`src/rtl/mult_32x32_fast.sv`:
```
// mult_32x32_fast
//   Sequential unsigned 32x32 -> 64-bit multiplier built on one shared 16x16
//   multiplier. One partial product is accumulated per clock. Partial products
//   whose operand upper half is zero are skipped, so an operation takes 4, 2 or
//   1 busy cycles depending on the upper halves of the latched operands.
//
// Ports
//   clk      in   1   rising-edge clock
//   reset    in   1   synchronous active-high reset; aborts any operation
//   start    in   1   request; accepted only while idle
//   a, b     in   32  unsigned operands, latched when start is accepted
//   busy     out  1   high while an operation is in progress
//   product  out  64  accumulator; holds the final result once busy is low
module mult_32x32_fast (
    input  logic        clk,
    input  logic        reset,
    input  logic        start,
    input  logic [31:0] a,
    input  logic [31:0] b,
    output logic        busy,
    output logic [63:0] product
);

    typedef enum logic [2:0] {
        IDLE,
        S00,
        S10,
        S01,
        S11
    } state_t;

    state_t      state;
    state_t      state_next;
    logic [31:0] a_lat;
    logic [31:0] b_lat;
    logic [15:0] mul_x;
    logic [15:0] mul_y;
    logic [31:0] pp;
    logic [63:0] addend;
    logic        za;
    logic        zb;

    assign za   = (a_lat[31:16] == 16'd0);
    assign zb   = (b_lat[31:16] == 16'd0);
    assign busy = (state != IDLE);

    // Operands are pre-extended so the single multiplier yields a full 32-bit result.
    assign pp = {16'd0, mul_x} * {16'd0, mul_y};

    // Next state: walk S00 -> S10 -> S01 -> S11, skipping steps whose partial
    // product is known to be zero. Inside S10 za is false, inside S01 zb is false.
    always_comb begin
        state_next = state;
        unique case (state)
            IDLE:    state_next = start ? S00 : IDLE;
            S00: begin
                if (!za)
                    state_next = S10;
                else if (!zb)
                    state_next = S01;
                else
                    state_next = IDLE;
            end
            S10:     state_next = zb ? IDLE : S01;
            S01:     state_next = za ? IDLE : S11;
            S11:     state_next = IDLE;
            default: state_next = IDLE;
        endcase
    end

    // Per-state operand mux into the shared multiplier and alignment of its result.
    always_comb begin
        mul_x  = '0;
        mul_y  = '0;
        addend = '0;
        unique case (state)
            S00: begin
                mul_x  = a_lat[15:0];
                mul_y  = b_lat[15:0];
                addend = {32'd0, pp};
            end
            S10: begin
                mul_x  = a_lat[31:16];
                mul_y  = b_lat[15:0];
                addend = {16'd0, pp, 16'd0};
            end
            S01: begin
                mul_x  = a_lat[15:0];
                mul_y  = b_lat[31:16];
                addend = {16'd0, pp, 16'd0};
            end
            S11: begin
                mul_x  = a_lat[31:16];
                mul_y  = b_lat[31:16];
                addend = {pp, 32'd0};
            end
            default: begin
                mul_x  = '0;
                mul_y  = '0;
                addend = '0;
            end
        endcase
    end

    always_ff @(posedge clk) begin
        if (reset) begin
            state   <= IDLE;
            a_lat   <= '0;
            b_lat   <= '0;
            product <= '0;
        end else begin
            state <= state_next;
            if (state == IDLE) begin
                if (start) begin
                    a_lat   <= a;
                    b_lat   <= b;
                    product <= '0;
                end
            end else begin
                product <= product + addend;
            end
        end
    end

endmodule

```
`config.mk`:
```
export PLATFORM = asap7
export DESIGN_NAME = mult_32x32_fast
export DESIGN_NICKNAME = d
export VERILOG_FILES = /design/src/rtl/mult_32x32_fast.sv
export SDC_FILE = /design/constraint.sdc
export NUM_CORES = 1
export LEC_CHECK = 0
export ABC_AREA = 1
export BUFFER_PORTS_ARGS = -buffer_cell BUFx4_ASAP7_75t_R
export CAP_MARGIN = 5
export CORE_UTILIZATION = 35
export CORNER = BC
export DETAILED_ROUTE_END_ITERATION = 10
export GPL_TIMING_DRIVEN = 0
export PLACE_DENSITY_LB_ADDON = 0.15
export SYNTH_ARGS = -nofsm -noshare
export SYNTH_HDL_FRONTEND = slang
export SYNTH_SLANG_ARGS = --single-unit
```
`constraint.sdc`:
```
# times in ps, capacitances in fF
create_clock -name clk -period 830 [get_ports clk]
set_input_delay 166 -clock clk [delete_from_list [all_inputs] [get_ports clk]]
set_output_delay 166 -clock clk [all_outputs]
set_load 5 [all_outputs]
```
==> flow_summary_export.csv, run 1 <==
group,metric,value,unit
outcome,run_status,"finished with violations",
outcome,violations_in_the_final_reports,"setup timing",
timing,hold_viol_final,0,
logic_synthesis,share_of_the_synthesized_area_in_compound_gates_ao_oa_aoi_oai,22.5,%
final_layout,finalInstanceArea,352,um2
timing,finalWorstSetupSlack,-85.9,ps
final_layout,layout_commonest_cell,"INVx1",
drt,wl_per_cell,2.32,um
final_layout,layout_common_cells,"612 x INVx1, 347 x NOR2x1, 248 x NAND2x1, 220 x BUFx3, 187 x FAx1",
logic_synthesis,yosys_warnings,1,
power,ir_worst_vdd,0.00269,V
drt,detail_route.iter0.violations,369,
global_routing,vias_in_the_first_global_route,22085,
floorplan,die_w,30.9,um
setup_path,critical_path_class,"flop to flop",
cts,cts_root_buf,"BUFx8",
logic_synthesis,largest_family_of_logic_cells_by_synthesized_area,"simple AND/OR/NAND/NOR gates",
drt,m2_wl,3.12,mm
drt,m4_length,576,um
power,power-per-cell-area,5040,mW/mm2
floorplan,core_area,825,um2
logic_synthesis,netlist_top_cells_area,"DFFHQNx1 13%, FAx1 13%, NOR2x1 11%, INVx1 9.5%, NAND2x1 7.8%",
timing,tightestPinTransition,83.4,ps
cts,cts_max_path_buffers,2,
floorplan,start_util,35.4,%
drt,mean_number_of_vias_per_cell,6.73,
placed_design,post-dp-hpwl,6.67,mm
cts,htreeDepth,4,
placed_design,place_congestion,0.606,
logic_synthesis,ys_async_sr_fraction,0,%
final_layout,area.growth.synth_to_final,20.3,%
floorplan,pin_count,132,
timing,finalClockSkew,20.1,ps
logic_synthesis,avgSynthCellArea,0.104,um2
logic_synthesis,ys.flop_type,"DFFHQNx1",
logic_synthesis,synth-xor-area-share,8.07,%
logic_synthesis,synth.net_count,3065,
setup_path,critical_path_required,874,ps
power,leakage,0.278,uW
drt,wl_m3,4.12,mm
run,max_cap_viol_count,0,
drt,detailedRoute.firstPassIterationCount,4,
placed_design,placed_cell_area,316,um2
floorplan,core.rowCount,106,
logic_synthesis,yosys.area_share.adder,13.6,%
setup_path,maximum_net_fanout_on_the_critical_path,8,
logic_synthesis,post_synthesis_instance_area,292,um2
setup_path,crit_arrival,960,ps
global_routing,grt_max_degree,17,
setup_path,cpPeakStageDelay,48,ps
cts,cts_sinks,131,
setup_path,crit_path_capture_type,"flop",
logic_synthesis,synth.ff_latch_count,131,
power,power.total,1770,uW
drt,drt_drc_violations_left,0,
drt,num_vias,23371,
setup_path,critical_path.n_buffers_inverters,15,
setup_path,crit_top_cell,"NAND2x1",
setup_path,timing.critical_path.max_delay_family,"buffers and inverters",
timing,finalHoldWorstSlack,47.9,ps
timing,final_period_minus_worst_setup_slack,916,ps
timing,timing.final.setup_violations,41,
logic_synthesis,synth_seq_area_share,13.1,%
global_routing,track_usage,10.3,%
logic_synthesis,netlist_instances,2811,
drt,drt-total-wl,8.06,mm
timing,final_max_slew_viol_count,0,
logic_synthesis,synth_cell_types,38,
setup_path,timing.critical_path.from_type,"flop",
drt,final_antenna_net_count,0,
cts,tritoncts.num_buffers,17,
timing,timing.final.crit_share,110,%
placed_design,port_buffers,130,
timing,tns,-2655,ps
final_layout,final_util,42.6,%
final_layout,fin_nets,3450,
floorplan,height_of_the_die,30.9,um
timing,fmaxAchievable,1.09,GHz
logic_synthesis,netlist.top_cell.by_area,"DFFHQNx1",
global_routing,grt_first_pass_wirelength,12.2,mm
timing,unrepaired_setup_endpoints_after_global_routing,"yes",
logic_synthesis,synth_top_cell_area_share,13.1,%
cts,clock_slew_at_reported_path_ffs,10,ps
final_layout,antennaDiodeCount,0,
global_routing,globalRouteOverflowTotal,0,
floorplan,die_area,955,um2
setup_path,critical_path.slowest_cell,"FAx1",
cts,cts_hold_repair.buffers,0,
drt,highest_layer,"M5",
logic_synthesis,synth_simple_gate_area_share,30.4,%
timing,slew_headroom,73.9,%
worst_hold_path,min_delay_worst_type,"flop to flop",
cts,worst_skew_late_latency,74,ps
final_layout,post_route_cells_drive_above_1_share,35.0,%
cts,cts_tree,"built",
[area by class of cell]
cell class / count / area, um2
fill: 4432 / 474
multi-input combinational: 1934 / 222
sequential: 131 / 38.2
timing repair buffer: 375 / 36.7
inverter: 643 / 28.7
buffer: 94 / 9.91
tap: 266 / 7.76
clock buffer: 26 / 7.33
clock inverter: 6 / 0.612
[sequential cells by signal, indices dropped and copies added, names as in the netlist]
| register | count |
|---|---|
| a_lat | 32 |
| state | 3 |
| product | 64 |
| b_lat | 32 |
[cell usage after synthesis (2+ instances only)]
master	n
INVx1	637
NOR3x1	2
OA21x2	49
OA211x2	68
NAND3x1	9
AO21x1	142
NAND3x2	2
BUFx2	97
NAND2x2	4
AND4x1	9
AND2x2	204
INVx4	2
BUFx6f	4
AND5x1	2
INVx2	3
BUFx3	2
AND3x1	90
MAJx2	13
OR3x1	3
OR2x2	18
NAND2x1	261
OAI21x1	113
AOI21x1	161
AO22x1	5
DFFHQNx1	131
AOI22x1	20
OR4x1	2
XOR2x2	132
NOR2x2	5
FAx1	187
NOR2x1	382
AO32x1	17
OA22x2	14
XNOR2x2	15
AO221x1	3
[repair_timing]
action / CTS / global route
gates resized for setup: 116 / 32
setup buffers: 197 / 44
pin swaps: 215 / 117
cloned: 6 / 0
endpoints found under the setup margin: 47 / 44
[report_power, final]
group / total [uW] / internal [uW] / leakage (uW) / switching, uW
registers: 336 / 303 / 0.0214 / 32.9
logic: 1040 / 431 / 0.249 / 613
clock network: 390 / 261 / 0.00782 / 129
[path summary, 6_finish.rpt]
path                      startpoint                       end  slack (ps)  cells after the start
max              state[1]$_SDFF_PP0_  product[52]$_SDFFE_PP0P_         -86                     46
min          product[0]$_SDFFE_PP0P_   product[0]$_SDFFE_PP0P_          48                      1
max reg2reg      state[1]$_SDFF_PP0_  product[52]$_SDFFE_PP0P_         -86                     46
min reg2reg  product[0]$_SDFFE_PP0P_   product[0]$_SDFFE_PP0P_          48                      1
[cell families (layout without fill, tap and decap cells)]
| logic type | after synthesis | in the layout |
|---|---|---|
| AO/OA/AOI/OAI | 594 | 594 |
| adder cells (fa/ha/maj) | 200 | 200 |
| XOR/XNOR | 147 | 147 |
| flip-flops | 131 | 131 |
| buffers and inverters | 746 | 1144 |
| AND/OR/NAND/NOR | 993 | 993 |
[per-stage QoR]
stage          setup WS (ps)  instances
2_1_floorplan          -35.0       2811
3_3_place_gp            -151       3207
3_5_place_dp            -154       3207
4_1_cts                -88.5       3433
5_1_grt                 -113       3475
6_report               -85.9       3475
[metal layers]
metal	GRT usage [%]	vias up
M2	23.4	13091
M3	21.8	1133
M6	0	0
M7	0	-
M5	2.30	0
M4	2.13	157
M1	-	8990
No activity file was read; power rests on OpenSTA's default activity.
==> inputs of run 2 (changes only) <==
- SETUP_SLACK_MARGIN: not set -> 10.0
- SLEW_MARGIN: not set -> 20
==> run 2 against run 1 <==
Effect of this change: the flow still finishes with violations (setup timing); clock skew increased by 1.2 ps; first-iteration DRC count increased by 16%; critical path depth up 2; hold slack better by 0.10 ps; sequential cell count unchanged; critical endpoint is now product[62]$_SDFFE_PP0P_; largest power group unchanged.
==> flow_summary_export.csv, run 2 (synthesized netlist as in run 1, its figures left out) <==
group,metric,value,unit
outcome,run_status,"finished with violations",
outcome,violations_in_the_final_reports,"setup timing",
final_layout,final_cell_count_no_fill,3516,
drt,m2_wl,3.06,mm
setup_path,critical_path_class,"flop to flop",
drt,final_antenna_net_count,0,
final_layout,post_route_cells_drive_above_1_share,36.2,%
power,leakage,0.284,uW
setup_path,critical_path_required,876,ps
cts,cts_max_path_buffers,2,
setup_path,crit_top_cell,"INVx1",
drt,wl_m3,4.10,mm
setup_path,maximum_net_fanout_on_the_critical_path,7,
global_routing,grt_first_pass_wirelength,12.1,mm
cts,htreeDepth,4,
final_layout,num-fill-cells,4409,
final_layout,largest-register,"product",
cts,clock_slew_at_reported_path_ffs,12,ps
cts,cts_hold_repair.buffers,0,
timing,finalClockSkew,21.3,ps
timing,tightestPinTransition,84.4,ps
timing,final_period_minus_worst_setup_slack,909,ps
drt,m4_length,599,um
timing,fmaxAchievable,1.10,GHz
global_routing,globalRouteOverflowTotal,0,
final_layout,area.growth.synth_to_final,21.9,%
placed_design,dpl.cell_count,3207,
final_layout,largestRegisters,"product x64, a_lat x32, b_lat x32",
drt,num_vias,23558,
timing,finalWorstSetupSlack,-78.9,ps
drt,detail_route.iter0.violations,427,
worst_hold_path,min_delay_worst_type,"flop to flop",
cts,tritoncts.num_buffers,17,
final_layout,layout_common_cells,"609 x INVx1, 339 x NOR2x1, 252 x BUFx3, 244 x NAND2x1, 187 x FAx1",
placed_design,placement.setup.worst_slack,-154,ps
floorplan,core_area,825,um2
timing,unrepaired_setup_endpoints_after_global_routing,"yes",
floorplan,die_area,955,um2
floorplan,height_of_the_die,30.9,um
drt,mean_number_of_vias_per_cell,6.70,
floorplan,core.rowCount,106,
timing,hold_viol_final,0,
power,power-per-cell-area,4920,mW/mm2
setup_path,critical_path.slowest_cell,"FAx1",
final_layout,fin_nets,3491,
timing,slew_headroom,73.6,%
global_routing,vias_in_the_first_global_route,22091,
final_layout,antennaDiodeCount,0,
floorplan,start_util,35.4,%
global_routing,track_usage,10.2,%
cts,worst_skew_late_latency,77,ps
setup_path,crit_path_capture_type,"flop",
timing,timing.final.setup_violations,41,
placed_design,place_congestion,0.606,
timing,final_max_slew_viol_count,0,
final_layout,flip_flop_count_of_the_largest_register_after_layout,64,
cts,cts_root_buf,"BUFx8",
drt,wl_per_cell,2.28,um
final_layout,layout_commonest_cell,"INVx1",
setup_path,crit_arrival,955,ps
floorplan,die_w,30.9,um
drt,detailedRoute.firstPassIterationCount,4,
drt,drt-total-wl,8.01,mm
floorplan,pin_count,132,
power,ir_worst_vdd,0.00260,V
cts,cts_tree,"built",
run,max_cap_viol_count,0,
placed_design,post-dp-hpwl,6.66,mm
setup_path,timing.critical_path.from_type,"flop",
cts,cts_sinks,131,
global_routing,grt_max_degree,17,
drt,drt_drc_violations_left,0,
placed_design,port_buffers,130,
power,power.total,1750,uW
timing,timing.final.crit_share,110,%
timing,finalHoldWorstSlack,48.0,ps
setup_path,cpPeakStageDelay,46,ps
run 2: cell types whose count changed in the layout (fill, tap and decap cells not counted), moves of 4 or more:
cell,delta
BUFx3,+32
BUFx6f,+11
NOR2x1,-8
NOR2x2,+8
BUFx12,-4
INVx6,+4
NAND2x1,-4
NAND2x2,+4
run 2: worst paths after layout:
| path | endpoint | slack, ps | depth (start not counted) | startpoint |
|---|---|---|---|---|
| setup reg to reg | product[62]$_SDFFE_PP0P_ | -79 | 48 | state[1]$_SDFF_PP0_ |
| hold / removal | product[0]$_SDFFE_PP0P_ | 48 | 1 | product[0]$_SDFFE_PP0P_ |
| hold reg to reg | product[0]$_SDFFE_PP0P_ | 48 | 1 | product[0]$_SDFFE_PP0P_ |
| setup / recovery | product[62]$_SDFFE_PP0P_ | -79 | 48 | state[1]$_SDFF_PP0_ |
run 2: metrics by stage:
| stage | area (um2) | util [%] | TNS (ps) |
|---|---|---|---|
| detailed placement | 316 | 38.2 | -4986 |
| global route | 356 | 43.2 | -4139 |
| CTS | 348 | 42.2 | -2397 |
| global placement | 316 | 38.2 | -4855 |
| finish | 356 | 43.2 | -2572 |
| floorplan | 295 | - | -477 |
run 2: final cells by class:
| class | instances | area (um2) | share of cell area [%] |
|---|---|---|---|
| repair buffers | 411 | 40.2 | 11.3 |
| multi-input cells | 1934 | 223 | 62.6 |
| plain buffers | 99 | 10.6 | 2.97 |
| clock buffers | 18 | 5.38 | 1.51 |
| well taps | 266 | 7.76 | 2.18 |
| inverters | 643 | 28.9 | 8.11 |
| clock inverters | 14 | 2.30 | 0.647 |
| flip-flops and latches | 131 | 38.2 | 10.7 |
run 2: power by group:
part	leakage (uW)	internal, uW	switching (uW)
Clock	0.00659	203	140
Combinational	0.256	452	622
Sequential	0.0214	303	33.1
run 2: per-layer routing:
layer	share of wire, %	global-route usage (%)	vias to the layer above
M7	0	0	-
M6	0.025	0	0
M5	3.0	2.33	2
M4	7.5	1.99	146
M3	51	21.8	1181
M2	38	23.1	13161
M1	-	-	9068
run 2: timing repair:
action	4_1_cts	5_1_grt
gates resized for setup	138	50
setup buffers	205	72
gates cloned	6	0
pin swaps	266	152
endpoints found under the setup margin	47	45
run 2: critical path, delay by kind of cell, from the launching register on:
family	cells	cell delay (ps)
AOI/OAI and AO/OA	14	229
and+or+nand+nor	9	107
xor gates and xnor gates	2	51
DFF	1	37
buffers and inverters	17	248
adders and majority gates	6	194
==> inputs of run 3 (changes only) <==
- ABC_AREA: 1 -> not set
- CORE_MARGIN: not set -> 1.2
==> run 3 against run 2 <==
Effect of this change: the flow still finishes with violations (setup timing); cell area down 1.1%; synthesized cell count shrank 6.7%; register-to-register slack worse by 59 ps; cell count is 7.2% lower; sequential power is 4% higher; total power rose by 5.9%; critical path type unchanged; largest cell class unchanged.
==> flow_summary_export.csv, run 3 <==
group,metric,value,unit
logic_synthesis,netlist_instances,2622,
placed_design,post-dp-hpwl,7.25,mm
placed_design,dpl.cell_count,3019,
timing,slew_headroom,68.5,%
logic_synthesis,synth_seq_area_share,12.8,%
drt,final_antenna_net_count,0,
placed_design,place_congestion,0.604,
final_layout,post_route_cells_drive_above_1_share,44.7,%
setup_path,timing.critical_path.from_type,"flop",
setup_path,worst_reg2reg_startpoint,"state[0]$_SDFF_PP0_",
final_layout,final_cell_count_no_fill,3263,
floorplan,core_area,841,um2
run,max_cap_viol_count,0,
cts,htreeDepth,4,
setup_path,crit_path_capture_type,"flop",
timing,timing.final.crit_share,117,%
logic_synthesis,post_synthesis_instance_area,297,um2
global_routing,grt_max_degree,17,
final_layout,area.growth.synth_to_final,18.5,%
worst_hold_path,min_delay_worst_type,"flop to flop",
outcome,run_status,"finished with violations",
final_layout,layout_commonest_cell,"INVx1",
setup_path,reg2regPathDepth,42,
setup_path,maximum_net_fanout_on_the_critical_path,6,
floorplan,height_of_the_die,31.5,um
timing,hold_viol_final,0,
final_layout,layout_common_cells,"428 x INVx1, 291 x NOR2x1, 210 x BUFx3, 187 x FAx1, 161 x XNOR2x2",
drt,num_vias,24453,
setup_path,critical_path.slowest_cell,"FAx1",
global_routing,vias_in_the_first_global_route,22094,
logic_synthesis,ys_async_sr_fraction,0,%
cts,clock_slew_at_reported_path_ffs,11,ps
floorplan,start_util,35.4,%
power,power.total,1860,uW
setup_path,critical_path_class,"flop to flop",
setup_path,cpPeakStageDelay,48,ps
setup_path,critical_path_required,884,ps
logic_synthesis,yosysMostFrequentCell,"INVx1",
placed_design,placement.setup.worst_slack,-244,ps
logic_synthesis,synth_cell_types,49,
timing,unrepaired_setup_endpoints_after_global_routing,"yes",
drt,mean_number_of_vias_per_cell,7.49,
floorplan,core.rowCount,107,
drt,detailedRoute.firstPassIterationCount,4,
final_layout,flip_flop_count_of_the_largest_register_after_layout,64,
timing,finalWorstSetupSlack,-138,ps
timing,timing.final.setup_violations,45,
drt,detail_route.iter0.violations,475,
power,leakage,0.285,uW
setup_path,rr_endpoint,"product[48]$_SDFFE_PP0P_",
placed_design,port_buffers,129,
cts,tritoncts.num_buffers,17,
power,ir_worst_vdd,0.00247,V
global_routing,grt_first_pass_wirelength,13.1,mm
timing,final_max_slew_viol_count,0,
global_routing,globalRouteOverflowTotal,0,
cts,worst_skew_late_latency,71,ps
timing,tightestPinTransition,101,ps
floorplan,pin_count,132,
final_layout,largest-register,"product",
logic_synthesis,avgSynthCellArea,0.113,um2
logic_synthesis,synth_top_cell_area_share,12.8,%
cts,cts_root_buf,"BUFx8",
logic_synthesis,yosys_warnings,1,
drt,drt-total-wl,9.00,mm
cts,cts_tree,"built",
setup_path,cp-endpoint,"product[48]$_SDFFE_PP0P_",
cts,cts_max_path_buffers,2,
drt,drt_drc_violations_left,0,
logic_synthesis,synth.net_count,2876,
final_layout,largestRegisters,"product x64, a_lat x32, b_lat x32",
setup_path,crit_top_cell,"FAx1",
outcome,violations_in_the_final_reports,"setup timing",
setup_path,crit_start,"state[0]$_SDFF_PP0_",
logic_synthesis,ys.flop_type,"DFFHQNx1",
timing,fmaxAchievable,1.03,GHz
timing,final_period_minus_worst_setup_slack,968,ps
logic_synthesis,netlist_top_cells_area,"DFFHQNx1 13%, FAx1 13%, NOR2x1 8.9%, XNOR2x2 8.7%, INVx1 6.3%",
final_layout,antennaDiodeCount,0,
timing,finalClockSkew,13.8,ps
setup_path,r2r_slack,-138,ps
cts,cts_sinks,131,
power,power-per-cell-area,5270,mW/mm2
logic_synthesis,synth.ff_latch_count,131,
logic_synthesis,synth.cells.most_frequent,"431 x INVx1, 304 x NOR2x1, 187 x FAx1",
global_routing,track_usage,10.8,%
floorplan,die_w,31.5,um
setup_path,crit_arrival,1022,ps
final_layout,fin_nets,3236,
drt,wl_per_cell,2.76,um
logic_synthesis,netlist.top_cell.by_area,"DFFHQNx1",
floorplan,die_area,995,um2
run 3: worst min-delay path by stage:
stage                             start                  endpoint  cells after the start
6_report       product[37]$_SDFFE_PP0P_  product[37]$_SDFFE_PP0P_                      1
5_1_grt        product[37]$_SDFFE_PP0P_  product[37]$_SDFFE_PP0P_                      1
4_1_cts        product[37]$_SDFFE_PP0P_  product[37]$_SDFFE_PP0P_                      1
3_5_place_dp   product[37]$_SDFFE_PP0P_  product[37]$_SDFFE_PP0P_                      1
3_3_place_gp   product[37]$_SDFFE_PP0P_  product[37]$_SDFFE_PP0P_                      1
2_1_floorplan  product[37]$_SDFFE_PP0P_  product[37]$_SDFFE_PP0P_                      1
run 3: report_power, final:
group | total [uW] | leakage, uW | internal, uW | switching, uW
registers | 350 | 0.0213 | 309 | 40.7
clock network | 366 | 0.00718 | 219 | 147
logic | 1140 | 0.257 | 495 | 644
run 3: repair_timing:
item                                   4_1_cts  5_1_grt
setup buffers                              191       32
gates resized for setup                     90        8
hold buffers                                 0        0
gates cloned                                 1        0
pin swaps                                  184       83
endpoints found under the hold margin        0        0
setup endpoints to repair                   55       49
run 3: area by class of cell:
cell class	instances	area [um2]
inverters	433	19.0
multi-input cells	1916	231
repair buffers	349	33.8
clock buffers	18	5.74
flip-flops and latches	131	38.2
fillers	4475	489
clock inverters	14	2.68
well taps	268	7.81
plain buffers	134	14.2
run 3: worst max-delay path: cells and delay by family, from the launching register on:
kind / cells / cell delay (ps)
AOI/OAI and AO/OA: 13 / 290
xor gates and xnor gates: 3 / 80
adders and majority gates: 6 / 204
buffers and inverters: 12 / 178
DFF: 1 / 38
and+or+nand+nor: 8 / 149
run 3: cell families (layout without fill, tap and decap cells):
logic type      after synthesis  count (layout)  synth area share [%]
compound gates              516             516                  20.8
fa+ha+maj                   254             254                  15.8
xor+xnor                    239             239                  12.9
flops                       131             131                  12.8
simple gates                907             907                  27.6
buf+inv                     575             948                  10.1
run 3: per-stage QoR:
stage	utilization (%)	area, um2	hold slack (ps)	TNS (ps)
finish	41.9	352	38.5	-4141
detailed placement	38.2	321	38.4	-8135
CTS	41.6	350	38.6	-3606
global placement	38.2	321	38.4	-8055
floorplan	-	300	37.1	-2925
global route	41.9	352	40.2	-5562
run 3: metal layers:
layer / GRT usage, % / wire length (um) / up-vias
M2: 24.5 / 3500 / 14143
M5: 1.97 / 182 / 0
M1: - / - / 8849
M7: 0 / 0 / -
M3: 23.4 / 4670 / 1299
M6: 0 / 0 / 0
M4: 2.07 / 640 / 162
